File: src/rtl/grayscale_controller_pkg.sv
// Shared definitions for the grayscale frame controller: FSM state encoding,
// default image/pixel geometry and a small width helper.
package grayscale_controller_pkg;

  // Frame-level controller states
  typedef enum logic [1:0] {
    IDLE  = 2'd0,
    RUN   = 2'd1,
    DRAIN = 2'd2,
    DONE  = 2'd3
  } gs_state_e;

  // Default geometry: 640x480 frame of 24-bit RGB pixels
  localparam int unsigned DEF_PIXEL_DEPTH = 24;
  localparam int unsigned DEF_IMG_WIDTH   = 640;
  localparam int unsigned DEF_IMG_HEIGHT  = 480;
  localparam int unsigned DEF_ADDR_WIDTH  = 19;
  localparam int unsigned DEF_GS_LATENCY  = 1;
  localparam int unsigned DEF_FIFO_DEPTH  = 4;

  // Counter width that stays at least 1 bit for degenerate sizes
  function automatic int unsigned clog2_min1(input int unsigned v);
    return (v > 1) ? int'($clog2(v)) : 1;
  endfunction

endpackage

File: src/rtl/grayscale_controller_gs_out_fifo.sv
// gs_out_fifo: synchronous output buffer for gray pixels.
// Ports:
//   clk, reset      - clock, synchronous active-high reset
//   push, push_data - write one entry (accepted when not full, or when full
//                     and a pop happens in the same cycle)
//   pop, pop_data   - read/remove head entry (ignored when empty); pop_data
//                     is the current head, forced to zero while empty
//   full, empty     - occupancy flags
//   count           - current occupancy
// No combinational bypass: a push into an empty buffer is visible next cycle.
module gs_out_fifo
  import grayscale_controller_pkg::*;
#(
  parameter int unsigned P_WIDTH = 8,
  parameter int unsigned P_DEPTH = 4,
  localparam int unsigned CNT_W  = $clog2(P_DEPTH + 1)
) (
  input  logic               clk,
  input  logic               reset,
  input  logic               push,
  input  logic [P_WIDTH-1:0] push_data,
  input  logic               pop,
  output logic [P_WIDTH-1:0] pop_data,
  output logic               full,
  output logic               empty,
  output logic [CNT_W-1:0]   count
);

  localparam int unsigned PTR_W = clog2_min1(P_DEPTH);

  logic [P_WIDTH-1:0] mem [P_DEPTH];
  logic [PTR_W-1:0]   wr_ptr;
  logic [PTR_W-1:0]   rd_ptr;
  logic               do_push;
  logic               do_pop;

  // Circular pointer advance that also works for non-power-of-two depths
  function automatic logic [PTR_W-1:0] ptr_next(input logic [PTR_W-1:0] p);
    return (p == PTR_W'(P_DEPTH - 1)) ? '0 : p + PTR_W'(1);
  endfunction

  assign do_pop  = pop & ~empty;
  assign do_push = push & (~full | do_pop);

  // Pointer and occupancy bookkeeping
  always_ff @(posedge clk) begin
    if (reset) begin
      wr_ptr <= '0;
      rd_ptr <= '0;
      count  <= '0;
    end else begin
      if (do_push) wr_ptr <= ptr_next(wr_ptr);
      if (do_pop)  rd_ptr <= ptr_next(rd_ptr);
      case ({do_push, do_pop})
        2'b10:   count <= count + CNT_W'(1);
        2'b01:   count <= count - CNT_W'(1);
        default: count <= count;
      endcase
    end
  end

  // Storage needs no reset; stale entries are never exposed
  always_ff @(posedge clk) begin
    if (do_push) mem[wr_ptr] <= push_data;
  end

  assign full     = (count == CNT_W'(P_DEPTH));
  assign empty    = (count == '0);
  assign pop_data = empty ? '0 : mem[rd_ptr];

endmodule

File: src/rtl/grayscale_controller.sv
// grayscale_controller: streams one frame of RGB pixels from a source memory
// through an external grayscale unit and writes gray pixels to a sink.
// Ports:
//   I_CLK, I_RESET           - clock, synchronous active-high reset
//   I_START                  - start-frame pulse (honoured only in IDLE)
//   O_BUSY, O_DONE           - frame in progress / one-cycle completion pulse
//   O_RD_EN, O_RD_ADDR       - source read strobe and pixel address
//   I_RD_DATA                - RGB data, valid one cycle after O_RD_EN
//   O_GS_PIXEL, I_GS_PIXEL   - to / from the external grayscale unit
//   O_WR_EN, O_WR_ADDR,
//   O_WR_DATA, I_WR_READY    - sink write with valid/ready handshake
module grayscale_controller
  import grayscale_controller_pkg::*;
#(
  parameter int unsigned P_PIXEL_DEPTH    = DEF_PIXEL_DEPTH,
  parameter int unsigned P_SUBPIXEL_DEPTH = P_PIXEL_DEPTH / 3,
  parameter int unsigned P_IMG_WIDTH      = DEF_IMG_WIDTH,
  parameter int unsigned P_IMG_HEIGHT     = DEF_IMG_HEIGHT,
  parameter int unsigned P_ADDR_WIDTH     = DEF_ADDR_WIDTH,
  parameter int unsigned P_GS_LATENCY     = DEF_GS_LATENCY,
  parameter int unsigned P_FIFO_DEPTH     = DEF_FIFO_DEPTH
) (
  input  logic                        I_CLK,
  input  logic                        I_RESET,
  input  logic                        I_START,
  output logic                        O_BUSY,
  output logic                        O_DONE,
  output logic                        O_RD_EN,
  output logic [P_ADDR_WIDTH-1:0]     O_RD_ADDR,
  input  logic [P_PIXEL_DEPTH-1:0]    I_RD_DATA,
  output logic [P_PIXEL_DEPTH-1:0]    O_GS_PIXEL,
  input  logic [P_SUBPIXEL_DEPTH-1:0] I_GS_PIXEL,
  output logic                        O_WR_EN,
  output logic [P_ADDR_WIDTH-1:0]     O_WR_ADDR,
  output logic [P_SUBPIXEL_DEPTH-1:0] O_WR_DATA,
  input  logic                        I_WR_READY
);

  localparam int unsigned NUM_PIXELS = P_IMG_WIDTH * P_IMG_HEIGHT;
  localparam int unsigned COL_W      = clog2_min1(P_IMG_WIDTH);
  localparam int unsigned ROW_W      = clog2_min1(P_IMG_HEIGHT);
  localparam int unsigned CNT_W      = $clog2(P_FIFO_DEPTH + 1);
  localparam int unsigned SR_LEN     = P_GS_LATENCY + 1;
  localparam int unsigned IFL_W      = $clog2(SR_LEN + 1);

  gs_state_e                   state_q;
  gs_state_e                   state_d;
  logic [P_ADDR_WIDTH-1:0]     rd_addr_q;
  logic [P_ADDR_WIDTH-1:0]     wr_addr_q;
  logic [COL_W-1:0]            col_q;
  logic [ROW_W-1:0]            row_q;
  logic [SR_LEN-1:0]           vld_sr_q;
  logic [IFL_W-1:0]            in_flight;
  logic [CNT_W-1:0]            fifo_count;
  logic                        fifo_full;
  logic                        fifo_empty;
  logic [P_SUBPIXEL_DEPTH-1:0] fifo_head;
  logic                        credit_ok;
  logic                        last_pos;
  logic                        last_wr_addr;
  logic                        rd_en;
  logic                        wr_fire;
  logic                        busy;
  logic                        done;

  // Pixels issued to the source/grayscale path but not yet in the buffer
  always_comb begin
    in_flight = '0;
    for (int i = 0; i < SR_LEN; i++) begin
      in_flight = in_flight + IFL_W'(vld_sr_q[i]);
    end
  end

  // A read may only be issued if its result is guaranteed a buffer slot
  assign credit_ok    = ~fifo_full &&
                        ((32'(fifo_count) + 32'(in_flight)) < P_FIFO_DEPTH);
  assign last_pos     = (col_q == COL_W'(P_IMG_WIDTH - 1)) &&
                        (row_q == ROW_W'(P_IMG_HEIGHT - 1));
  assign wr_fire      = ~fifo_empty & I_WR_READY;
  assign last_wr_addr = (wr_addr_q == P_ADDR_WIDTH'(NUM_PIXELS - 1));

  // Next-state and state-decoded outputs
  always_comb begin
    state_d = state_q;
    rd_en   = 1'b0;
    busy    = 1'b0;
    done    = 1'b0;
    case (state_q)
      IDLE: begin
        if (I_START) state_d = RUN;
      end
      RUN: begin
        busy  = 1'b1;
        rd_en = credit_ok;
        if (credit_ok && last_pos) state_d = DRAIN;
      end
      DRAIN: begin
        busy = 1'b1;
        if (wr_fire && last_wr_addr) state_d = DONE;
      end
      DONE: begin
        done    = 1'b1;
        state_d = IDLE;
      end
      default: state_d = IDLE;
    endcase
  end

  // State register
  always_ff @(posedge I_CLK) begin
    if (I_RESET) state_q <= IDLE;
    else         state_q <= state_d;
  end

  // Read address generation; col/row track the raster position
  always_ff @(posedge I_CLK) begin
    if (I_RESET) begin
      rd_addr_q <= '0;
      col_q     <= '0;
      row_q     <= '0;
    end else if (rd_en) begin
      if (last_pos) begin
        rd_addr_q <= '0;
        col_q     <= '0;
        row_q     <= '0;
      end else begin
        rd_addr_q <= rd_addr_q + P_ADDR_WIDTH'(1);
        if (col_q == COL_W'(P_IMG_WIDTH - 1)) begin
          col_q <= '0;
          row_q <= row_q + ROW_W'(1);
        end else begin
          col_q <= col_q + COL_W'(1);
        end
      end
    end
  end

  // Valid tag follows each read through source and grayscale latency
  always_ff @(posedge I_CLK) begin
    if (I_RESET) begin
      vld_sr_q <= '0;
    end else begin
      vld_sr_q[0] <= rd_en;
      for (int i = 1; i < SR_LEN; i++) begin
        vld_sr_q[i] <= vld_sr_q[i-1];
      end
    end
  end

  // Sink address advances per accepted write, wrapping for the next frame
  always_ff @(posedge I_CLK) begin
    if (I_RESET) begin
      wr_addr_q <= '0;
    end else if (wr_fire) begin
      wr_addr_q <= last_wr_addr ? '0 : wr_addr_q + P_ADDR_WIDTH'(1);
    end
  end

  gs_out_fifo #(
    .P_WIDTH (P_SUBPIXEL_DEPTH),
    .P_DEPTH (P_FIFO_DEPTH)
  ) u_out_fifo (
    .clk       (I_CLK),
    .reset     (I_RESET),
    .push      (vld_sr_q[SR_LEN-1]),
    .push_data (I_GS_PIXEL),
    .pop       (I_WR_READY),
    .pop_data  (fifo_head),
    .full      (fifo_full),
    .empty     (fifo_empty),
    .count     (fifo_count)
  );

  assign O_BUSY     = busy;
  assign O_DONE     = done;
  assign O_RD_EN    = rd_en;
  assign O_RD_ADDR  = rd_addr_q;
  assign O_GS_PIXEL = I_RD_DATA;
  assign O_WR_EN    = ~fifo_empty;
  assign O_WR_ADDR  = wr_addr_q;
  assign O_WR_DATA  = fifo_head;

endmodule

File: config.mk
export PLATFORM = asap7
export DESIGN_NAME = grayscale_controller
export DESIGN_NICKNAME = d
export VERILOG_FILES = /design/src/rtl/grayscale_controller_pkg.sv /design/src/rtl/grayscale_controller_gs_out_fifo.sv /design/src/rtl/grayscale_controller.sv
export SDC_FILE = /design/constraint.sdc
export NUM_CORES = 1
export LEC_CHECK = 0
export BUFFER_PORTS_ARGS = -buffer_cell BUFx2_ASAP7_75t_R
export CORE_ASPECT_RATIO = 1.4
export CORE_UTILIZATION = 51
export CORNER = BC
export DETAILED_ROUTE_END_ITERATION = 8
export MAX_ROUTING_LAYER = M5
export PLACE_DENSITY = 0.86
export SLEW_MARGIN = 0
export SYNTH_ARGS = -nofsm -noshare
export SYNTH_HDL_FRONTEND = slang
export SYNTH_SLANG_ARGS = --single-unit
File: constraint.sdc
# times in ps, capacitances in fF
create_clock -name I_CLK -period 210 [get_ports I_CLK]
set_clock_uncertainty 5 [all_clocks]
set_input_delay 42 -clock I_CLK [delete_from_list [all_inputs] [get_ports I_CLK]]
set_output_delay 42 -clock I_CLK [all_outputs]
set_load 1 [all_outputs]
==> impl_metrics.ini, run 1 <==
[status]
status = finished, violations left
violations = setup timing

[clock_tree]
cts_buffers = 9
path_clk_slew_ps = 22
clock-sinks = 102
clock-root-buffer = BUFx4
clockBufferDepth = 2
insertion_delay_ps = 51
cts_tree = done
cts-htree-levels = 3

[synth]
ys_top_cells_by_area = DFFHQNx1 (41%), NOR2x1 (5.0%), BUFx2 (4.8%), AO21x1 (4.8%), NAND2x1 (4.8%)
yosys_warnings = 1
synth_top_area_share_pct = 41.5
syn_nets = 610
synth_cell_types = 27
ys_seq_elements = 102
syn_area_um2 = 71.7
synth_cells = 574
synth_top_area_cell = DFFHQNx1
seq_area_frac_synth_pct = 41.5
synth_area_per_cell_um2 = 0.125

[detailed_routing]
vias = 5119
drcViolationCount = 0
post_drt_wl_per_cell_um = 1.74
drt_iter0_markers = 55
wl_um = 1360
via_per_inst = 6.54
drtAntennaViolNets = 0
firstDrtPassIters = 4

[die]
rows = 51
ios = 110
dieArea_um2 = 193
start_util_pct = 52.1
die_h_um = 16.0
die_width_um = 12.0
coreArea_um2 = 138

[setup_path]
crit_arrival_ps = 195
cp.required_ps = 163
crit_fanout = 3
worstSetupPathType = reg2out
cp-start-kind = flip-flop
endpoint_kind = output pin

[global_routing]
track_usage_pct = 10.9
grt_pass1_wl_um = 2200
gr-total-overflow = 0
grt_pass1_vias = 5023
grt_start_max_net_pins = 41

[timing]
hold_viol_final = 0
tightestPinTransition_ps = 49.9
drv_slew = 0
finalCritPeriodShare_pct = 115
grt_setup_unrepaired = yes
setup_ws_ps = -31.5
fmax_ghz = 4.14
relSlewSlack_pct = 84.4
fin_crit_ps = 242
setup_viol = 62

[final_layout]
layout.nets = 712
syn2layout_area_growth_pct = 20.3
final_cells = 783
diodes = 0
num-fill-cells = 618
final_core_util_pct = 62.7
multiInputGateArea_um2 = 35.2
drive_above_1_share_pct = 39.5
seq_area_um2 = 29.8

[placed_design]
dp_cells = 745
portBuffers = 61
gp_congestion = 0.594
dp_hpwl_um = 923

[power_and_ir_drop]
peakVddDrop_uv = 6970
leakage_uw = 0.0616
p_per_area_nw_per_um2 = 16900

[worst_hold_path]
hold_path_class = in2reg

[flow_run]
drv_cap = 0
-- per-layer routing --
layer / GRT usage, % / vias to the layer above / wire length (µm)
M5: 2.33 / 0 / 46
M3: 18.9 / 272 / 745
M4: 2.37 / 85 / 104
M7: - / - / 0
M1: - / 2097 / -
M6: - / 0 / 0
M2: 16.9 / 2665 / 464
-- cell families (layout without fill, tap and decap cells) --
logic type | Yosys count | in the layout | synth area share [%]
xor+xnor | 22 | 22 | 4.92
flops | 102 | 102 | 41.5
compound gates | 103 | 103 | 15.0
simple gates | 221 | 221 | 28.4
buf+inv | 126 | 233 | 10.2
-- what timing repair did --
action / 4_1_cts / 5_1_grt
hold buffers: 0 / 0
cloned: 2 / 1
pin swaps: 31 / 13
endpoints found under the setup margin: 50 / 74
resized for setup: 40 / 11
setup buffers: 14 / 6
-- metrics by stage --
step | setup TNS (ps) | instance area (µm²) | worst slack [ps] | total power (µW) | hold WS (ps)
after floorplan | -141 | 71.9 | -12.0 | 1040 | 31.6
after global placement | -310 | 81.0 | -17.5 | 1060 | 41.2
after detailed placement | -453 | 81.0 | -21.1 | 1070 | 41.8
after CTS | -703 | 85.3 | -32.1 | 1460 | 1.37
after global routing | -1225 | 86.2 | -38.9 | 1490 | 0.161
final | -890 | 86.2 | -31.5 | 1460 | 3.04
-- critical path, cell delays in order (launching register included) --
cell and delay (ps):
DFFHQNx2 54, AOI211x1 18, OR5x1 38, BUFx6f 17, INVx4 6, BUFx6f 11
-- registers in the layout, summed over array words and instances, names as in the netlist, 3 cells and up, named ones only --
register / count
u_out_fifo.mem: 32
O_RD_ADDR: 19
O_WR_ADDR: 19
col_q: 10
row_q: 9
u_out_fifo.count: 3
-- worst paths after layout --
kind / cells after the start / slack (ps) / to / start
max reg2reg: 8 / -23 / O_RD_ADDR[12] / u_out_fifo.count[0]
min: 2 / 3 / u_out_fifo.mem[0][7] / I_GS_PIXEL[7]
min reg2reg: 2 / 42 / col_q[5] / col_q[5]
max: 5 / -32 / O_RD_EN / u_out_fifo.count[0]
-- cells in the mapped netlist --
cell,count
DFFHQNx1,102
INVx1,73
BUFx2,47
NOR2x1,41
AO21x1,39
NAND2x1,39
AND3x1,36
OR3x1,30
OA211x2,27
OR4x1,24
AND2x2,20
OAI21x1,17
XNOR2x2,16
OA21x2,13
OR2x2,12
OR5x1,11
XOR2x2,6
AOI21x1,4
BUFx3,3
BUFx6f,3
NOR3x1,3
AND4x1,2
OR4x2,2
AND3x2,1
AO32x1,1
AO33x2,1
AOI211x1,1
-- report_power, final --
part / internal, µW / switching [µW] / leakage (µW)
combinational: 140 / 93.1 / 0.0446
sequential: 799 / 35.9 / 0.0159
clock: 140 / 253 / 0.00113
-- cell usage in the layout, fill, tap and decap left out, drive strengths merged, types with 4 or more instances in the layout --
cell type and instances:
NAND2 39, XOR2 6, OR4 26, AOI21 4, OA211 27, OR3 30
DFFHQN 102, OA21 13, XNOR2 16, NOR2 41, BUF 155, OR5 11
OAI21 17, INV 77, OR2 12, AO21 39, AND2 20, AND3 37
-- cell type report --
class | instances | share of cell area, %
Multi-Input combinational cell | 346 | 40.8
Inverter | 73 | 3.86
Timing Repair Buffer | 143 | 15.2
Sequential cell | 102 | 34.5
Clock inverter | 4 | 0.660
Timing Repair inverter | 1 | 0.101
Clock buffer | 12 | 1.37
Tap cell | 102 | 3.45
Power figures use the tool's default switching activity.
==> run 2: changes to the inputs <==
--- a/config.mk
+++ b/config.mk
@@ -12,6 +12,7 @@
 export DETAILED_ROUTE_END_ITERATION = 8
 export MAX_ROUTING_LAYER = M5
 export PLACE_DENSITY = 0.86
+export RECOVER_POWER = 50
 export SLEW_MARGIN = 0
 export SYNTH_ARGS = -nofsm -noshare
 export SYNTH_HDL_FRONTEND = slang
==> run 2 against run 1 <==
Against the previous run: the run still ends with setup timing unresolved; core utilization is essentially flat; global-route usage is the same; critical path depth is the same; final area is essentially flat; register-to-register slack is essentially flat; non-clock buffer count is the same; highest routed layer unchanged; sequential share of layout area is essentially flat; sequential cell count is the same; combinational power is essentially flat.
==> impl_metrics.ini, run 2 (synthesis gave the netlist of run 1 again) <==
[setup_path]
crit_top_cell = BUFx6f
worst_path_max_delay_cell = DFFHQNx2
endpoint_kind = output pin
worstSetupPathType = reg2out
path_buf_inv = 3
cp_top_family = flip-flops
cp-start-kind = flip-flop
cpPeakStageDelay_ps = 53
crit_chain = AOI211x1 > OR5x1 > BUFx6f > INVx4 > BUFx6f
crit_arrival_ps = 195
r2r.worst_path.cells = 8
crit_fanout = 3
cp.required_ps = 163
worst-path-stages = 5

[timing]
fmax_ghz = 4.14
hold_viol_final = 0
drv_slew = 0
hold_ws_ps = 3.04
relSlewSlack_pct = 84.4
setup_viol = 62
finalCritPeriodShare_pct = 115
grt_setup_unrepaired = yes
tightestPinTransition_ps = 49.9
setup_ws_ps = -31.5
fin_crit_ps = 241

[clock_tree]
insertion_delay_ps = 51
clock-root-buffer = BUFx4
clock-sinks = 102
cts_tree = done
cts_buffers = 9
path_clk_slew_ps = 22
cts-htree-levels = 3
hold_buffers = 0
clockBufferDepth = 2

[status]
status = finished, violations left
violations = setup timing

[die]
die_width_um = 12.0
die_h_um = 16.0
rows = 51
ios = 110
dieArea_um2 = 193
coreArea_um2 = 138
start_util_pct = 52.1

[global_routing]
track_usage_pct = 10.9
gr-total-overflow = 0
grt_pass1_vias = 5023
grt_pass1_wl_um = 2200
grt_start_max_net_pins = 41

[detailed_routing]
drt_iter0_markers = 55
drcViolationCount = 0
drtAntennaViolNets = 0
via_per_inst = 6.54
firstDrtPassIters = 4
post_drt_wl_per_cell_um = 1.74
wl_um = 1360
vias = 5120

[final_layout]
final_common_cell = DFFHQNx1
drive_above_1_share_pct = 39.5
final_core_util_pct = 62.7
layout.nets = 712
syn2layout_area_growth_pct = 20.2
largest_reg_flops = 32
layout_common_cells = DFFHQNx1 (100), INVx1 (70), BUFx3 (69)
num-fill-cells = 618
diodes = 0
fin_area_um2 = 86.2
regMostFlops = u_out_fifo.mem

[power_and_ir_drop]
p_per_area_nw_per_um2 = 17000
peakVddDrop_uv = 6970
totalPowerFinal_uw = 1460
leakage_uw = 0.0616

[worst_hold_path]
hold_path_class = in2reg
min_path_cells = 2

[placed_design]
portBuffers = 61
place_area_um2 = 81.0
gp_congestion = 0.594
dp_hpwl_um = 923

[flow_run]
drv_cap = 0
run 2: routing by layer:
| metal | track usage [%] | share of wire [%] | wire, µm |
|---|---|---|---|
| M7 | - | 0 | 0 |
| M6 | - | 0 | 0 |
| M5 | 2.33 | 3.4 | 46 |
| M4 | 2.37 | 7.5 | 102 |
| M3 | 18.9 | 55 | 745 |
| M2 | 16.9 | 34 | 465 |
run 2: path summary, 6_finish.rpt:
| kind | end | slack, ps | startpoint |
|---|---|---|---|
| setup / recovery | O_RD_EN | -31 | u_out_fifo.count[0] |
| hold / removal | u_out_fifo.mem[0][7] | 3 | I_GS_PIXEL[7] |
| setup reg to reg | O_RD_ADDR[12] | -23 | u_out_fifo.count[0] |
| hold reg to reg | col_q[5] | 42 | col_q[5] |
run 2: through the flow:
stage          worst slack, ps  cells  setup TNS [ps]
3_3_place_gp             -17.5    745            -310
4_1_cts                  -32.1    777            -703
5_1_grt                  -38.9    783           -1225
2_1_floorplan            -12.0    574            -141
6_report                 -31.5    783            -890
3_5_place_dp             -21.1    745            -453
run 2: cell type report:
cell class	instances	area, µm²	share of cell area, %
repair buffers	143	13.1	15.2
inverters	73	3.32	3.86
well taps	102	2.97	3.45
flip-flops and latches	102	29.8	34.5
repair inverters	1	0.0875	0.101
clock inverters	4	0.569	0.660
multi-input cells	346	35.2	40.8
clock buffers	12	1.18	1.37
run 2: timing repair:
action                                  CTS  global route
cloned                                    2             1
pin swaps                                31            13
endpoints found under the setup margin   50            74
setup buffers                            14             6
gates resized for setup                  40            11
run 2: power breakdown:
group	leakage, µW	switching, µW	internal (µW)	total, µW
logic	0.0445	93.2	139	233
clock network	0.00113	253	140	394
registers	0.0159	35.9	799	835
total	0.0616	382	1080	1460
